<file path="config.mk">
export PLATFORM = ihp-sg13g2
export DESIGN_NAME = lsu_bus_master_flat
export DESIGN_NICKNAME = d
export VERILOG_FILES = /design/src/rtl/lsu_bus_master_if.sv /design/src/rtl/lsu_bus_master.sv /design/src/flat_wrapper.sv
export SDC_FILE = /design/constraint.sdc
export NUM_CORES = 1
export LEC_CHECK = 0
export BUFFER_PORTS_ARGS = -buffer_cell sg13g2_buf_2
export CAP_MARGIN = 25
export CORE_MARGIN = 25
export CORE_UTILIZATION = 54
export DETAILED_ROUTE_END_ITERATION = 12
export GPL_TIMING_DRIVEN = 0
export PLACE_DENSITY = 0.95
export RECOVER_POWER = 25
export SETUP_SLACK_MARGIN = 0.02
export SLEW_MARGIN = 20
export SYNTH_ARGS = -nofsm -noshare
export SYNTH_HDL_FRONTEND = slang
export SYNTH_SLANG_ARGS = --single-unit
export TNS_END_PERCENT = 1
</file>
<file path="constraint.sdc">
create_clock -name clk_i -period 3.7 [get_ports clk_i]
set_clock_uncertainty 0.2 [all_clocks]
set_input_delay 0.555 -clock clk_i [delete_from_list [all_inputs] [get_ports clk_i]]
set_output_delay 0.555 -clock clk_i [all_outputs]
set_load 0.005 [all_outputs]
</file>
<file path="src/rtl/lsu_bus_master_if.sv">
// BusEntry: single-transaction memory/peripheral bus.
//   clk          shared bus clock
//   req          initiator request strobe, one cycle per transaction
//   we           1 = write, 0 = read
//   be[3:0]      byte enables within the addressed word
//   addr[31:0]   word-aligned byte address
//   wdata[31:0]  write data, already placed in the enabled byte lanes
//   rdata[31:0]  read data from the responder, valid with ack
//   ack          responder completion strobe
interface BusEntry (
    input logic clk
);
    logic        req;
    logic        we;
    logic [3:0]  be;
    logic [31:0] addr;
    logic [31:0] wdata;
    logic [31:0] rdata;
    logic        ack;

    modport Master (
        input  clk,
        input  rdata,
        input  ack,
        output req,
        output we,
        output be,
        output addr,
        output wdata
    );

    modport Slave (
        input  clk,
        input  req,
        input  we,
        input  be,
        input  addr,
        input  wdata,
        output rdata,
        output ack
    );
endinterface

</file>
<file path="src/rtl/lsu_bus_master.sv">
// lsu_bus_master: load/store unit bus initiator.
// Converts RV32I LB/LH/LW/LBU/LHU/SB/SH/SW requests into single BusEntry
// transactions, stalls the core until the responder acks, and returns the
// aligned, extended load data in the completion cycle.
//   clk_i          clock (same as bus.clk)
//   rst_i          synchronous active-high reset
//   lsu_req_i      core access request, held while lsu_stall_o is high
//   lsu_we_i       1 = store, 0 = load
//   lsu_size_i     funct3 access size (B/H/W/BU/HU)
//   lsu_addr_i     byte address
//   lsu_wdata_i    store data, LSB-aligned
//   lsu_rdata_o    load result, valid only in the completion cycle
//   lsu_stall_o    core must hold its request
//   lsu_illegal_o  misaligned or illegal-size request (pulse)
//   lsu_timeout_o  transaction aborted without ack (pulse)
//   bus            BusEntry master port
module lsu_bus_master #(
    parameter int unsigned ACK_TIMEOUT = 16
) (
    input  logic          clk_i,
    input  logic          rst_i,
    input  logic          lsu_req_i,
    input  logic          lsu_we_i,
    input  logic [2:0]    lsu_size_i,
    input  logic [31:0]   lsu_addr_i,
    input  logic [31:0]   lsu_wdata_i,
    output logic [31:0]   lsu_rdata_o,
    output logic          lsu_stall_o,
    output logic          lsu_illegal_o,
    output logic          lsu_timeout_o,
    BusEntry.Master       bus
);

    localparam int unsigned CW = (ACK_TIMEOUT > 2) ? $clog2(ACK_TIMEOUT) : 1;
    localparam logic [CW-1:0] CNT_LAST = CW'(ACK_TIMEOUT - 1);

    typedef enum logic {
        IDLE,
        WAIT
    } state_t;

    state_t         state_q, state_d;
    logic [CW-1:0]  cnt_q, cnt_d;
    logic [2:0]     size_q;
    logic [1:0]     off_q;

    logic           legal;
    logic           start;
    logic [3:0]     be_d;
    logic [31:0]    wdata_d;
    logic [31:0]    shifted;
    logic [31:0]    load_data;

    // Request decode: legality, byte enables and lane-replicated store data.
    always_comb begin
        legal   = 1'b0;
        be_d    = 4'b1111;
        wdata_d = lsu_wdata_i;
        case (lsu_size_i)
            3'b000, 3'b100: legal = 1'b1;
            3'b001, 3'b101: legal = ~lsu_addr_i[0];
            3'b010:         legal = (lsu_addr_i[1:0] == 2'b00);
            default:        legal = 1'b0;
        endcase
        case (lsu_size_i[1:0])
            2'b00: begin
                be_d    = 4'b0001 << lsu_addr_i[1:0];
                wdata_d = {4{lsu_wdata_i[7:0]}};
            end
            2'b01: begin
                be_d    = 4'b0011 << {lsu_addr_i[1], 1'b0};
                wdata_d = {2{lsu_wdata_i[15:0]}};
            end
            default: begin
                be_d    = 4'b1111;
                wdata_d = lsu_wdata_i;
            end
        endcase
    end

    // Load extraction from the responder's word using the latched offset/size.
    always_comb begin
        shifted   = bus.rdata >> {off_q, 3'b000};
        load_data = shifted;
        case (size_q)
            3'b000:  load_data = {{24{shifted[7]}},  shifted[7:0]};
            3'b001:  load_data = {{16{shifted[15]}}, shifted[15:0]};
            3'b100:  load_data = {24'h000000, shifted[7:0]};
            3'b101:  load_data = {16'h0000,   shifted[15:0]};
            default: load_data = shifted;
        endcase
    end

    always_comb begin
        state_d       = state_q;
        cnt_d         = cnt_q;
        start         = 1'b0;
        lsu_stall_o   = 1'b0;
        lsu_illegal_o = 1'b0;
        lsu_timeout_o = 1'b0;
        lsu_rdata_o   = '0;
        case (state_q)
            IDLE: begin
                if (lsu_req_i) begin
                    if (legal) begin
                        start       = 1'b1;
                        lsu_stall_o = 1'b1;
                        cnt_d       = '0;
                        state_d     = WAIT;
                    end else begin
                        lsu_illegal_o = 1'b1;
                    end
                end
            end
            WAIT: begin
                // ack takes priority over the timeout on the same cycle
                if (bus.ack) begin
                    lsu_rdata_o = bus.we ? '0 : load_data;
                    state_d     = IDLE;
                end else if (cnt_q == CNT_LAST) begin
                    lsu_timeout_o = 1'b1;
                    state_d       = IDLE;
                end else begin
                    lsu_stall_o = 1'b1;
                    cnt_d       = cnt_q + 1'b1;
                end
            end
            default: state_d = IDLE;
        endcase
        // Reset masks every core-facing output, including a late ack.
        if (rst_i) begin
            lsu_stall_o   = 1'b0;
            lsu_illegal_o = 1'b0;
            lsu_timeout_o = 1'b0;
            lsu_rdata_o   = '0;
        end
    end

    always_ff @(posedge clk_i) begin
        if (rst_i) begin
            state_q   <= IDLE;
            cnt_q     <= '0;
            size_q    <= '0;
            off_q     <= '0;
            bus.req   <= 1'b0;
            bus.we    <= 1'b0;
            bus.be    <= '0;
            bus.addr  <= '0;
            bus.wdata <= '0;
        end else begin
            state_q <= state_d;
            cnt_q   <= cnt_d;
            // req is a one-cycle strobe; address/data hold until the next start
            bus.req <= start;
            if (start) begin
                size_q    <= lsu_size_i;
                off_q     <= lsu_addr_i[1:0];
                bus.we    <= lsu_we_i;
                bus.be    <= be_d;
                bus.addr  <= {lsu_addr_i[31:2], 2'b00};
                bus.wdata <= wdata_d;
            end
        end
    end

endmodule

</file>
<file path="src/flat_wrapper.sv">
// flat-port wrapper written by rule: the top's interface ports become plain ports
module lsu_bus_master_flat 
#(
    parameter int unsigned ACK_TIMEOUT = 16
)
  (clk_i, rst_i, lsu_req_i, lsu_we_i, lsu_size_i, lsu_addr_i, lsu_wdata_i, lsu_rdata_o, lsu_stall_o, lsu_illegal_o, lsu_timeout_o, clk, bus_rdata, bus_ack, bus_req, bus_we, bus_be, bus_addr, bus_wdata);
  BusEntry bus_i (.clk(clk));
  input  logic clk_i;
  input  logic rst_i;
  input  logic lsu_req_i;
  input  logic lsu_we_i;
  input  logic [2:0] lsu_size_i;
  input  logic [31:0] lsu_addr_i;
  input  logic [31:0] lsu_wdata_i;
  output logic [31:0] lsu_rdata_o;
  output logic lsu_stall_o;
  output logic lsu_illegal_o;
  output logic lsu_timeout_o;
  input wire logic clk;
  input wire logic [$bits(bus_i.rdata)-1:0] bus_rdata;
  input wire logic [$bits(bus_i.ack)-1:0] bus_ack;
  output wire logic [$bits(bus_i.req)-1:0] bus_req;
  output wire logic [$bits(bus_i.we)-1:0] bus_we;
  output wire logic [$bits(bus_i.be)-1:0] bus_be;
  output wire logic [$bits(bus_i.addr)-1:0] bus_addr;
  output wire logic [$bits(bus_i.wdata)-1:0] bus_wdata;
  assign bus_i.rdata = bus_rdata;
  assign bus_i.ack = bus_ack;
  assign bus_req = bus_i.req;
  assign bus_we = bus_i.we;
  assign bus_be = bus_i.be;
  assign bus_addr = bus_i.addr;
  assign bus_wdata = bus_i.wdata;
  lsu_bus_master #(.ACK_TIMEOUT(ACK_TIMEOUT)) u_core (.clk_i(clk_i), .rst_i(rst_i), .lsu_req_i(lsu_req_i), .lsu_we_i(lsu_we_i), .lsu_size_i(lsu_size_i), .lsu_addr_i(lsu_addr_i), .lsu_wdata_i(lsu_wdata_i), .lsu_rdata_o(lsu_rdata_o), .lsu_stall_o(lsu_stall_o), .lsu_illegal_o(lsu_illegal_o), .lsu_timeout_o(lsu_timeout_o), .bus(bus_i));
endmodule
</file>
# == Word-level counts from Yosys, hierarchy flattened ==
# Index checks and enable logic that the tools add are counted.
# totals
output_inout_bits,105
ff_bits,78
elab_cells,63
# op_classes
mux,28
add_sub_neg,1
n_shift,3
n_reduce_logical,7
bitwise,2
n_eq_ne,13
# op_table
cell,count
32-bit two-way mux,4
32-bit case mux with 4 select lines,1
32-bit case mux with 2 select lines,1
32-bit by 5-bit >> shifter with 32-bit output,1
4-bit two-way mux,4
4-bit case mux with 2 select lines,2
1-bit two-way mux,14
"3-bit equality test, second input constant",4
"3-bit by 1-bit equality test with 1-bit output, second input constant",2
3-bit zero test,2
"2-bit inequality test, second input constant",3
"4-bit by 1-bit adder with 4-bit output, second input constant",1
"4-bit equality test, second input constant",1
2-bit zero test,2
4-bit AND reduction,1
2-bit OR reduction,2
"1-bit by 2-bit left shift with 4-bit output, first input constant",1
"2-bit by 2-bit left shift with 4-bit output, first input constant",1
"3-bit by 2-bit equality test with 1-bit output, second input constant",1
1-bit case mux with 3 select lines,1
"2-bit by 1-bit equality test with 1-bit output, second input constant",1
"2-bit by 1-bit inequality test with 1-bit output, second input constant",1
1-bit inverter,2
1-bit case mux with 2 select lines,1

# == Depth between registers and ports, before layout ==
# Gate-level depths: netlist of run 1.
# depth
depth_word,7
mapped_depth,8
mapped_depth_nobuf,4

# == Worst setup path after synthesis of run 1 ==
# Ideal clock, no wire load.
# synth_path
path_type,input to output
from,input lsu_size_i[0]
to,output lsu_stall_o
t_arrival_ns,1.309
required_time_ns,2.945
setup_slack_ns,1.636
path_stages,7
cell_sequence,buf_2 -> or4_1 -> a21o_1 -> buf_2 -> buf_8 -> buf_4 -> a21oi_1
# synth_between
elab_chain_len,7
# synth_rtl
item,line,rtl
start: declaration,flat_wrapper.sv:12,input logic [2:0] lsu_size_i;
"3-bit by 1-bit equality test with 1-bit output, or another cell as far along",lsu_bus_master.sv:59,case (lsu_size_i)
2-bit OR reduction,lsu_bus_master.sv:59,
1-bit case mux with 3 select lines *,lsu_bus_master.sv:59,
1-bit two-way mux *,lsu_bus_master.sv:105,if (legal) begin
1-bit two-way mux *,lsu_bus_master.sv:104,if (lsu_req_i) begin
1-bit case mux with 2 select lines *,lsu_bus_master.sv:102,case (state_q)
1-bit two-way mux *,--,
end: declaration,flat_wrapper.sv:16,output logic lsu_stall_o;
# Every way passes the cells marked *; elsewhere a longest branch is shown, timed or not.

# == Final worst setup path of run 1 ==
# layout_path
from,register u_core.off_q[0]
to,output lsu_rdata_o[22]
# layout_between
elab_chain_len,6
# layout_rtl
item,line,rtl
start: declaration,lsu_bus_master.sv:45,logic [1:0] off_q;
start signal: assignment,lsu_bus_master.sv:157,off_q <= lsu_addr_i[1:0];
32-bit by 5-bit >> shifter with 32-bit output,lsu_bus_master.sv:83,"shifted = bus.rdata >> {off_q, 3'b000};"
32-bit case mux with 4 select lines,lsu_bus_master.sv:85,case (size_q)
32-bit two-way mux,lsu_bus_master.sv:118,lsu_rdata_o = bus.we ? '0 : load_data;
32-bit two-way mux,lsu_bus_master.sv:117,if (bus.ack) begin
32-bit two-way mux,lsu_bus_master.sv:102,
32-bit two-way mux,lsu_bus_master.sv:131,if (rst_i) begin
end: declaration,flat_wrapper.sv:15,output logic [31:0] lsu_rdata_o;
# Every way passes these cells.

==> results of run 1 <==
==> placed cells by master (no fill, tap or decap) <==
master and instances:
nor2_2 1, nor2_1 57, inv_1 6, nor2b_2 3
buf_16 1, a21oi_1 60, nand3b_1 2, nand2b_1 4
and4_1 1, nor3_1 33, o21ai_1 10, mux2_1 55
nand2_1 107, buf_8 24, nor4_2 1, buf_2 170
a221oi_1 1, a21o_1 18, and3_1 1, nor2b_1 11
a22oi_1 9, inv_4 1, mux4_1 1, buf_1 101
mux2_2 1, dfrbpq_1 78, and2_1 2, tiehi 78
or4_1 1, nand3_1 4, tielo 2, buf_4 8
nand4_1 1
==> synth_stat cells (all sizes together), types with 5 or more instances <==
library cell,n
buf,45
o21ai,10
nor2b,14
dfrbpq,78
nor2,58
nor3,33
a21o,18
mux2,56
inv,5
a22oi,9
nand2,107
a21oi,60
==> critical path, delay by kind of cell, from the launching register on <==
| kind | cells | cell delay, ps |
|---|---|---|
| compound gates | 2 | 260 |
| simple gates | 2 | 440 |
| buf+inv | 7 | 950 |
| flops | 1 | 200 |
==> metal layers <==
metal | vias up | share of wire [%] | track usage (%)
Metal3 | 200 | 39 | 14.8
Metal4 | 2 | 6.3 | 0.826
Metal1 | 2398 | - | -
Metal5 | - | 0.16 | 0
Metal2 | 2229 | 54 | 29.3
==> registers in the layout, summed over array words and instances, names as in the netlist <==
register          count
u_core.cnt_q          4
u_core.bus.be         4
u_core.bus.req        1
u_core.bus.addr      30
u_core.state_q        1
u_core.off_q          2
u_core.bus.we         1
u_core.bus.wdata     32
u_core.size_q         3
==> report_power, final <==
group | total, W | internal [W] | switching [W]
sequential | 0.00121 | 0.00119 | 0.0000146
combinational | 0.000271 | 0.000133 | 0.000138
clock | 0.000549 | 0.000327 | 0.000222
total | 0.00203 | 0.00165 | 0.000374
==> cell families (layout without fill, tap and decap cells) <==
logic type	Yosys count	count (layout)	synth area share [%]
AOI/OAI and AO/OA	98	98	11.8
buffers and inverters	50	311	7.21
DFF	78	78	46.0
muxes	57	57	12.7
other	2	80	0.175
and+or+nand+nor	229	229	22.0
==> area by class of cell <==
class                      instances  share of cell area, %
buffer                            45                   4.99
clock buffer                      17                   3.47
clock inverter                     2                 0.0963
inverter                           5                  0.289
multi-input combinational        384                   34.1
sequential                        78                   33.8
tie                               80                   5.13
timing repair buffer             242                   18.1
==> stage by stage <==
stage / hold slack, ps / total power (W) / utilization (%) / area [um2] / cells
finish: 92.0 / 0.00203 / 75.8 / 11300 / 853
global route: 108 / 0.00210 / 75.8 / 11300 / 853
CTS: 92.7 / 0.00204 / 76.4 / 11400 / 853
detailed placement: 84.0 / 0.00149 / 73.7 / 11000 / 834
global placement: 79.9 / 0.00147 / 71.8 / 10700 / 795
floorplan: 64.5 / 0.00136 / - / 8870 / 592
==> worst paths after layout <==
| kind | to | slack, ps | cells after the start |
|---|---|---|---|
| setup / recovery | lsu_rdata_o[22] | 760 | 11 |
| hold / removal | u_core.cnt_q[3]$_SDFFE_PP0P_ | 90 | 2 |
| setup reg to reg | u_core.off_q[0]$_SDFFE_PP0P_ | 1890 | 8 |
| hold reg to reg | u_core.cnt_q[3]$_SDFFE_PP0P_ | 90 | 2 |
==> metrics.md, run 1 <==
| Metric | Value |
|---|---|
| Nets | `958` |
| Min-delay src | `u_core.cnt_q[3]$_SDFFE_PP0P_` |
| Dominant cells by area after synthesis | `dfrbpq_1, mux2_1, nand2_1` |
| Core ar. | `14900 um2` |
| Max-slew violations | `0` |
| Vias in the first global route | `4847` |
| Outcome | `complete, but fails checks` |
| CTS clk-pin slew, worst paths | `30 ps` |
| Syn Std Cell Area | `8300 um2` |
| Num CTS Buffers | `17` |
| Fillers | `659` |
| Clk sink count | `78` |
| Hold Crit Class | `register to register` |
| Tcrit/Tclk final | `79.5%` |
| Max clock buf depth | `2` |
| Failing checks | `fanout limit` |
| Worst setup EP type | `output pin` |
| Initial Util | `55.6%` |
| Slowest cell on crit path | `nor4_2` |
| RSZ-0062 raised after global routing | `no` |
| Setup_tns | `0 ps` |
| Clock network latency to the later pin of the worst-skew pair | `330 ps` |
| Die area | `30300 um2` |
| Post-synth cell types | `34` |
| Share of the synthesized area in the top cell type | `46.0%` |
| Wl on Metal2 | `13400 um` |
| CTS HTree Levels | `4` |
| Detailed-route wire length | `24600 um` |
| Drt first-iter violations | `312` |
| Reg2reg start | `u_core.off_q[0]$_SDFFE_PP0P_` |
| Post-Synthesis Cells | `514` |
| Post-route DRC | `0` |
| Syn_area_per_cell | `16.1 um2` |
| Rows | `32` |
| Seq/Total Area, Yosys | `46.0%` |
| Worst slew pin tran | `406 ps` |
| Final worst path period need | `2940 ps` |
| Register area | `3820 um2` |
| Share of cells above drive strength 1 | `24.6%` |
| CP max FO | `8` |
| Number of port buffers | `203` |
| DP Worst Slack | `1060 ps` |
| Die height | `174 um` |
| Post-route ant nets | `0` |
| Dpl hpwl | `21100 um` |
| Worst vdd ir | `2.54 mV` |
| Area delta synth->final | `36.2%` |
| Grt ovf | `0` |
| Largest net degree at the start of global routing | `17` |
| Drt pass-1 iters | `4` |
| CP startpoint | `u_core.off_q[0]$_SDFFE_PP0P_` |
| Arr. time, crit path | `2190 ps` |
| Rel. slew slack | `83.8%` |
| Hold Vio Cnt, Final | `0` |
| WL Metal3 | `9640 um` |
| Routed length per instance | `28.9 um` |
| Multi-input logic area | `3860 um2` |
| I/O Pins | `210` |
| Number of antenna diodes | `0` |
| Final GP Congestion | `0.588` |
| Critical Path Start Type | `register` |
| Power Dens Cells | `179 nW/um2` |
| Crit-path most repeated cell | `buf_1` |
| Die Width | `174 um` |
| N_taps | `0` |
| Post-synth top flop | `dfrbpq_1` |
| Root Driver | `buf_4` |
| Hold-fix buffers, CTS | `0` |
| Max cap viols | `0` |
| Cell taking the most area after synthesis | `dfrbpq_1` |
| Kind of critical path | `register to output pin` |
| Leak Pwr | `306 nW` |
| Max incr delay on CP | `350 ps` |
| Fin worst setup slack | `760 ps` |
| Setup violations, final | `0` |
| Initial antenna violation count | `0` |
| Metal4 wire len | `1540 um` |
| Gates resized, CTS repair | `0` |
| Post-CTS setup repair buffer count | `0` |
| CTS tree | `built` |
| Via density | `5.66` |
| Max Freq | `340 MHz` |
| Crit path required time | `2940 ps` |
| Global-route wire length before repair | `36500 um` |
| Crit-path cells | `buf_16, buf_1, nor2b_2, buf_8, buf_1, a221oi_1, nor4_2, buf_8, buf_1, a21o_1, buf_2` |
| Synth Warn # | `1` |
| Synthesized flop and latch total | `78` |
| Tot GR Track Use | `10.8%` |
| Pins over their fanout limit | `1` |
| Routed vias | `4829` |
(Power assumes the default switching activity.)
==> inputs of run 2 (changes only) <==
--- a/config.mk
+++ b/config.mk
@@ -5,13 +5,14 @@
 export SDC_FILE = /design/constraint.sdc
 export NUM_CORES = 1
 export LEC_CHECK = 0
+export ABC_AREA = 1
 export BUFFER_PORTS_ARGS = -buffer_cell sg13g2_buf_2
 export CAP_MARGIN = 25
 export CORE_MARGIN = 25
-export CORE_UTILIZATION = 54
+export CORE_UTILIZATION = 45
 export DETAILED_ROUTE_END_ITERATION = 12
 export GPL_TIMING_DRIVEN = 0
-export PLACE_DENSITY = 0.95
+export PLACE_DENSITY = 0.9
 export RECOVER_POWER = 25
 export SETUP_SLACK_MARGIN = 0.02
 export SLEW_MARGIN = 20
==> constraint.sdc (replaced) <==
create_clock -name clk_i -period 2.65 [get_ports clk_i]
set_clock_uncertainty 0.2 [all_clocks]
set_input_delay 0.3975 -clock clk_i [delete_from_list [all_inputs] [get_ports clk_i]]
set_output_delay 0.3975 -clock clk_i [all_outputs]
set_load 0.005 [all_outputs]
==> run 2 against run 1 <==
Against the previous run:
- the flow still finishes with violations (fanout limit)
- area after synthesis shrank 0.26%
- total power grew 43%
- count of clock-buffer cells in the layout is the same
- critical endpoint is now lsu_rdata_o[23]
==> metrics.md, run 2 <==
| Metric | Value |
|---|---|
| Vias in the first global route | `4950 (was 4847)` |
| Final worst path period need | `2360 ps` |
| Crit path required time | `2050 ps (was 2940 ps)` |
| Hold Vio Cnt, Final | `0 (unchanged)` |
| Rows | `35 (was 32)` |
| Detailed-route wire length | `25100 um (was 24600 um)` |
| CTS clk-pin slew, worst paths | `30 ps (about the same)` |
| Num CTS Buffers | `17 (unchanged)` |
| Most frequent cells in the layout | `buf_2, a21oi_1, buf_1 (was buf_2, nand2_1, buf_1)` |
| Sw Ratio | `19.6% (was 18.4%)` |
| Routed vias | `4979 (was 4829)` |
| Reg2Reg Setup Slack | `1050 ps (was 1890 ps)` |
| Share of cells above drive strength 1 | `23.9% (was 24.6%)` |
| Setup_tns | `0 ps (unchanged)` |
| Share of the synthesized area in the top cell type | `46.2% (was 46.0%)` |
| Fillers | `1006 (was 659)` |
| N_taps | `0 (unchanged)` |
| Critical Path Start Type | `register (unchanged)` |
| Via density | `5.39 (was 5.66)` |
| Worst R2R End | `u_core.bus.wdata[23]$_SDFFE_PP0P_ (was u_core.off_q[0]$_SDFFE_PP0P_)` |
| Worst setup EP type | `output pin (unchanged)` |
| Die area | `34500 um2 (was 30300 um2)` |
| Post-route DRC | `0 (unchanged)` |
| Failing checks | `fanout limit (unchanged)` |
| Post-synth cell types | `29 (was 34)` |
| Initial Util | `46.4% (was 55.6%)` |
| Largest net degree at the start of global routing | `17 (unchanged)` |
| Number of port buffers | `205 (was 203)` |
| CP max FO | `8 (unchanged)` |
| Drt pass-1 iters | `5 (was 4)` |
| CTS HTree Levels | `4 (unchanged)` |
| Clock share of power | `26.2% (was 27.1%)` |
| I/O Pins | `210 (unchanged)` |
| Area delta synth->final | `36.5% (was 36.2%)` |
| Initial antenna violation count | `0 (unchanged)` |
| Commonest non-fill, non-tap cell in the layout | `buf_2 (unchanged)` |
| R2R depth | `9 (was 8)` |
| Number of antenna diodes | `0 (unchanged)` |
| Routed length per instance | `27.2 um (was 28.9 um)` |
| Rel. slew slack | `86.4% (was 83.8%)` |
| Worst Hold Depth | `3 (was 2)` |
| Syn Std Cell Area | `8280 um2 (was 8300 um2)` |
| Drt first-iter violations | `314 (was 312)` |
| Top reg by flops | `u_core.bus.wdata (unchanged)` |
| Max clock buf depth | `2 (unchanged)` |
| WL Metal3 | `11700 um (was 9640 um)` |
| Reg2reg start | `u_core.state_q$_DFF_P_ (was u_core.off_q[0]$_SDFFE_PP0P_)` |
| Die height | `186 um (was 174 um)` |
| Largest registers | `u_core.bus.wdata (32), u_core.bus.addr (30) (unchanged)` |
| WHS Endpoint | `u_core.bus.wdata[7]$_SDFFE_PP0P_ (was u_core.cnt_q[3]$_SDFFE_PP0P_)` |
| Switching pwr | `0.000569 W (was 0.000374 W)` |
| Arr. time, crit path | `1770 ps (was 2190 ps)` |
| Clk sink count | `78 (unchanged)` |
| Most frequent cells after synthesis | `a21oi_1, nand2_1, dfrbpq_1 (was nand2_1, dfrbpq_1, a21oi_1)` |
| Pint | `0.00233 W (was 0.00165 W)` |
| Post-route ant nets | `0 (unchanged)` |
| Max Freq | `423 MHz` |
| Leak Pwr | `468 nW (was 306 nW)` |
| Grt ovf | `0 (unchanged)` |
| Synthesized flop and latch total | `78 (unchanged)` |
| Synth Warn # | `1 (unchanged)` |
| Kind of critical path | `register to output pin (unchanged)` |
| Nets | `1028 (was 958)` |
| Power Dens Cells | `257 nW/um2 (was 179 nW/um2)` |
| Outcome | `complete, but fails checks (unchanged)` |
| Post-Synthesis Cells | `583 (was 514)` |
| RSZ-0062 raised after global routing | `no (unchanged)` |
| CTS tree | `built (unchanged)` |
| Multi-input logic area | `3620 um2 (was 3860 um2)` |
| Tcrit/Tclk final | `89.2%` |
| Sequential power share | `59.1% (was 59.6%)` |
| Tot GR Track Use | `9.74% (was 10.8%)` |
| Register area | `3820 um2 (unchanged)` |
| Die Width | `186 um (was 174 um)` |
| Wl on Metal2 | `12300 um (was 13400 um)` |
| Metal4 wire len | `1070 um (was 1540 um)` |
| Setup violations, final | `0 (unchanged)` |
| Syn_area_per_cell | `14.2 um2 (was 16.1 um2)` |
| Combinational Power Share | `14.7% (was 13.4%)` |
| Number of flip-flops in the largest register | `32 (unchanged)` |
| Hold Crit Class | `input pin to register (was register to register)` |
| Post-synth top flop | `dfrbpq_1 (unchanged)` |
| Power Total | `0.00290 W (was 0.00203 W)` |
| Root Driver | `buf_4 (unchanged)` |
| Cell taking the most area after synthesis | `dfrbpq_1 (unchanged)` |
| Final GP Congestion | `0.624 (was 0.588)` |
| Max cap viols | `0 (unchanged)` |
| Post-CTS setup repair buffer count | `0 (unchanged)` |
| Clock network latency to the later pin of the worst-skew pair | `330 ps (about the same)` |
| Global-route wire length before repair | `36600 um (was 36500 um)` |
| Pins over their fanout limit | `1 (unchanged)` |
| Most numerous cell in the Yosys netlist | `a21oi_1 (was nand2_1)` |
| Worst vdd ir | `7.08 mV (was 2.54 mV)` |
| Min-delay src | `lsu_wdata_i[7] (was u_core.cnt_q[3]$_SDFFE_PP0P_)` |
| Seq/Total Area, Yosys | `46.2% (was 46.0%)` |
| Hold-fix buffers, CTS | `0 (unchanged)` |
| Worst slew pin tran | `342 ps (was 406 ps)` |
| Dpl hpwl | `21600 um (was 21100 um)` |
| Core ar. | `17800 um2 (was 14900 um2)` |
| Dominant cells by area after synthesis | `dfrbpq_1, a21oi_1, o21ai_1 (was dfrbpq_1, mux2_1, nand2_1)` |
| Max-slew violations | `0 (unchanged)` |
## run 2: metrics by stage
step | hold WS [ps] | setup slack (ps) | instances | utilization (%) | area, um2
after CTS | 43.9 | 167 | 923 | 63.8 | 11400
after detailed placement | 79.9 | 469 | 904 | 61.5 | 11000
after global routing | 34.1 | 113 | 923 | 63.3 | 11300
final | 60.9 | 287 | 923 | 63.3 | 11300
after global placement | 75.0 | 706 | 866 | 60.0 | 10700
after floorplan | 69.7 | 987 | 661 | - | 8850
## run 2: worst max-delay path by stage
stage                     cells past startpoint  slack [ps]                          from         endpoint
final                                        14         290  u_core.off_q[0]$_SDFFE_PP0P_  lsu_rdata_o[23]
after global routing                         12         110  u_core.off_q[0]$_SDFFE_PP0P_  lsu_rdata_o[16]
after CTS                                    14         170  u_core.off_q[0]$_SDFFE_PP0P_  lsu_rdata_o[22]
after detailed placement                     12         470                 bus_rdata[23]  lsu_rdata_o[22]
after global placement                       11         710                 bus_rdata[23]  lsu_rdata_o[23]
after floorplan                               9         990                 bus_rdata[23]  lsu_rdata_o[15]
## run 2: critical path, stage by stage, from the launching register on
cell,delay [ps]
dfrbpq_1,210
buf_16,100
inv_4,20
buf_1,130
nand2_1,60
nand3_1,70
o21ai_1,70
nand2b_1,120
buf_8,90
nand2_2,120
buf_8,120
buf_2,140
nor2b_2,70
nor2_2,30
buf_2,90
## run 2: logic make-up after synthesis
family,synth area share (%)
buffers and inverters,9.95
AOI/OAI and AO/OA,20.4
DFF,46.2
other,0.175
muxes,4.38
and+or+nand+nor,19.0
## run 2: layout make-up
type	instances	share of cell area, %
sequential	78	33.8
multi-input combinational	395	32.0
timing repair buffer	243	18.2
tie	80	5.14
buffer	44	4.06
clock buffer	17	3.47
inverter	64	3.23
clock inverter	2	0.0963
## run 2: power groups by stage
| stage | Sequential (W) | Clock [W] | Combinational [W] |
|---|---|---|---|
| after global routing | 0.00172 | 0.000818 | 0.000472 |
| after detailed placement | 0.00173 | 0 | 0.000428 |
| final | 0.00172 | 0.000761 | 0.000425 |
| after floorplan | 0.00173 | 0 | 0.000228 |
| after CTS | 0.00172 | 0.000776 | 0.000431 |
| after global placement | 0.00173 | 0 | 0.000401 |
## run 2: metal layers
layer / global-route usage (%) / vias up / part of all wire, %
Metal1: - / 2566 / -
Metal2: 24.1 / 2223 / 49
Metal3: 15.6 / 186 / 47
Metal4: 0.224 / 4 / 4.3
Metal5: 0 / - / 0.12
## run 2: timing repair
action                                  CTS  global route
gates resized for setup                   0             1
endpoints found under the setup margin    0             3
hold endpoints to repair                  0             0
==> inputs of run 3 (changes only) <==
--- a/config.mk
+++ b/config.mk
@@ -8,11 +8,13 @@
 export ABC_AREA = 1
 export BUFFER_PORTS_ARGS = -buffer_cell sg13g2_buf_2
 export CAP_MARGIN = 25
+export CELL_PAD_IN_SITES_DETAIL_PLACEMENT = 0
+export CELL_PAD_IN_SITES_GLOBAL_PLACEMENT = 2
 export CORE_MARGIN = 25
-export CORE_UTILIZATION = 45
+export CORE_UTILIZATION = 27
 export DETAILED_ROUTE_END_ITERATION = 12
 export GPL_TIMING_DRIVEN = 0
-export PLACE_DENSITY = 0.9
+export PLACE_DENSITY = 0.91
 export RECOVER_POWER = 25
 export SETUP_SLACK_MARGIN = 0.02
 export SLEW_MARGIN = 20
==> run 3 against run 2 <==
Against the previous run:
- register-to-register slack got worse by 30 ps
- fmax decreased by 0.78%
- count of clock-buffer cells in the layout unchanged
- worst hold slack better by 22 ps
- the run still ends with fanout limit unresolved
- sequential power about the same
- final area increased by 3.2%
- largest cell class unchanged
- sequential share of layout area shrank 1.0 points
==> metrics.md, run 3 (synthesized netlist as in run 2, its figures left out) <==
| Metric | Value |
|---|---|
| Reg2Reg Setup Slack | `1020 ps (was 1050 ps)` |
| Max Freq | `420 MHz (was 423 MHz)` |
| Tot GR Track Use | `7.09% (was 9.74%)` |
| Initial antenna violation count | `0 (unchanged)` |
| Leak Pwr | `1170 nW (was 468 nW)` |
| Rel. slew slack | `85.6% (was 86.4%)` |
| Clk sink count | `78 (unchanged)` |
| R2R depth | `9 (unchanged)` |
| Final core utilization | `39.3% (was 63.3%)` |
| Nets | `1028 (unchanged)` |
| Detailed-route wire length | `27200 um (was 25100 um)` |
| Final worst path period need | `2380 ps (was 2360 ps)` |
| CP max FO | `8 (unchanged)` |
| Max cap viols | `0 (unchanged)` |
| Commonest non-fill, non-tap cell in the layout | `buf_2 (unchanged)` |
| Grt ovf | `0 (unchanged)` |
| Number of flip-flops in the largest register | `32 (unchanged)` |
| Share of cells above drive strength 1 | `23.9% (unchanged)` |
| Critical Path Start Type | `register (unchanged)` |
| Setup_tns | `0 ps (unchanged)` |
| Worst vdd ir | `4.10 mV (was 7.08 mV)` |
| CTS HTree Levels | `4 (unchanged)` |
| Top reg by flops | `u_core.bus.wdata (unchanged)` |
| Area delta synth->final | `40.8% (was 36.5%)` |
| Worst slew pin tran | `361 ps (was 342 ps)` |
| Rows | `45 (was 35)` |
| Worst setup EP type | `output pin (unchanged)` |
| Reg2reg start | `u_core.state_q$_DFF_P_ (unchanged)` |
| Vias in the first global route | `5247 (was 4950)` |
| Power Dens Cells | `295 nW/um2 (was 257 nW/um2)` |
| Initial Util | `27.9% (was 46.4%)` |
| Worst R2R End | `u_core.bus.wdata[23]$_SDFFE_PP0P_ (unchanged)` |
| Outcome | `complete, but fails checks (unchanged)` |
| CTS tree | `built (unchanged)` |
| Drt first-iter violations | `246 (was 314)` |
| Hold-fix buffers, CTS | `0 (unchanged)` |
| Post-route ant nets | `0 (unchanged)` |
| Crit path required time | `2050 ps (about the same)` |
| Die area | `50700 um2 (was 34500 um2)` |
| CP startpoint | `u_core.off_q[0]$_SDFFE_PP0P_ (unchanged)` |
| Most frequent cells in the layout | `buf_2, a21oi_1, buf_1 (unchanged)` |
| Kind of critical path | `register to output pin (unchanged)` |
| Largest registers | `u_core.bus.wdata (32), u_core.bus.addr (30) (unchanged)` |
| Number of port buffers | `205 (unchanged)` |
| I/O Pins | `210 (unchanged)` |
| Max clock buf depth | `2 (unchanged)` |
| Core ar. | `29600 um2 (was 17800 um2)` |
| Clock network latency to the later pin of the worst-skew pair | `290 ps (was 330 ps)` |
| Num CTS Buffers | `17 (unchanged)` |
| Dpl hpwl | `23300 um (was 21600 um)` |
| Final GP Congestion | `0.610 (was 0.624)` |
| Failing checks | `fanout limit (unchanged)` |
| Post-CTS setup repair buffer count | `0 (unchanged)` |
| Setup violations, final | `0 (unchanged)` |
| Root Driver | `buf_8 (was buf_4)` |
| CTS clk-pin slew, worst paths | `30 ps (about the same)` |
| N_taps | `0 (unchanged)` |
| Tcrit/Tclk final | `89.9% (was 89.2%)` |
| Hold Vio Cnt, Final | `0 (unchanged)` |
| Number of antenna diodes | `0 (unchanged)` |
| Die Width | `225 um (was 186 um)` |
| Routed vias | `4771 (was 4979)` |
| RSZ-0062 raised after global routing | `no (unchanged)` |
| Via density | `5.17 (was 5.39)` |
| Arr. time, crit path | `1780 ps (was 1770 ps)` |
| Largest net degree at the start of global routing | `17 (unchanged)` |
| Hold Crit Class | `register to register (was input pin to register)` |
| Die height | `225 um (was 186 um)` |
| Routed length per instance | `29.5 um (was 27.2 um)` |
| Max-slew violations | `0 (unchanged)` |
| Global-route wire length before repair | `39300 um (was 36600 um)` |
| Drt pass-1 iters | `4 (was 5)` |
| Pins over their fanout limit | `1 (unchanged)` |
| Worst Setup EP | `lsu_rdata_o[16] (was lsu_rdata_o[23])` |
| Post-route DRC | `0 (unchanged)` |
==> run 3: changes by cell type in the layout (fill, tap and decap cells not counted) <==
cell,before,now
buf_16,1,17
buf_8,19,4
buf_4,5,4
==> run 3: metrics by stage <==
step | instances | hold slack, ps | setup WS (ps) | area, um2 | power, W
finish | 923 | 82.8 | 268 | 11700 | 0.00345
global route | 923 | 78.5 | 87.6 | 11700 | 0.00357
CTS | 923 | 84.5 | 143 | 11700 | 0.00348
detailed placement | 904 | 77.2 | 416 | 11000 | 0.00217
global placement | 866 | 75.3 | 656 | 10700 | 0.00215
floorplan | 661 | 69.7 | 987 | 8850 | 0.00196
==> run 3: area by class of cell <==
class / count / area [um2]
fill: 2003 / 18000
multi-input combinational: 395 / 3620
inverter: 64 / 365
tie: 80 / 581
sequential: 78 / 3820
timing repair buffer: 243 / 2060
buffer: 44 / 459
clock buffer: 17 / 749
clock inverter: 2 / 10.9
==> run 3: power by group <==
group          switching, W  internal [W]  total (W)
Clock              0.000393      0.000905    0.00130
Combinational      0.000243      0.000187   0.000430
Sequential        0.0000247       0.00169    0.00172
==> run 3: worst min path at each step <==
stage / startpoint / endpoint / cells after the start
final: u_core.bus.addr[22]$_SDFFE_PP0P_ / u_core.bus.addr[22]$_SDFFE_PP0P_ / 2
after global routing: lsu_addr_i[15] / u_core.bus.addr[15]$_SDFFE_PP0P_ / 3
after CTS: lsu_addr_i[7] / u_core.bus.addr[7]$_SDFFE_PP0P_ / 3
after detailed placement: u_core.bus.addr[12]$_SDFFE_PP0P_ / u_core.bus.addr[12]$_SDFFE_PP0P_ / 2
after global placement: u_core.bus.addr[15]$_SDFFE_PP0P_ / u_core.bus.addr[15]$_SDFFE_PP0P_ / 2
after floorplan: u_core.cnt_q[3]$_SDFFE_PP0P_ / u_core.cnt_q[3]$_SDFFE_PP0P_ / 2
==> run 3: worst max-delay path, cell delays in order, from the launching register on <==
cell	delay (ps)
dfrbpq_1	210
buf_16	100
inv_4	20
buf_1	130
nand2_1	60
nand3_1	70
o21ai_1	90
nand2b_1	130
buf_8	90
nand2_2	140
buf_8	120
buf_2	140
nor2b_2	60
nor2_1	40
buf_2	90
==> run 3: timing repair <==
item,CTS,global route
resized for setup,0,1
setup endpoints to repair,0,2
hold endpoints to repair,0,0
==> run 3: per-layer routing <==
| layer | GRT usage [%] | part of all wire (%) | wire length, um |
|---|---|---|---|
| Metal2 | 16.4 | 50 | 13500 |
| Metal3 | 12.4 | 49 | 13300 |
| Metal4 | 0 | 1.6 | 427 |
| Metal5 | 0 | 0.022 | 6 |
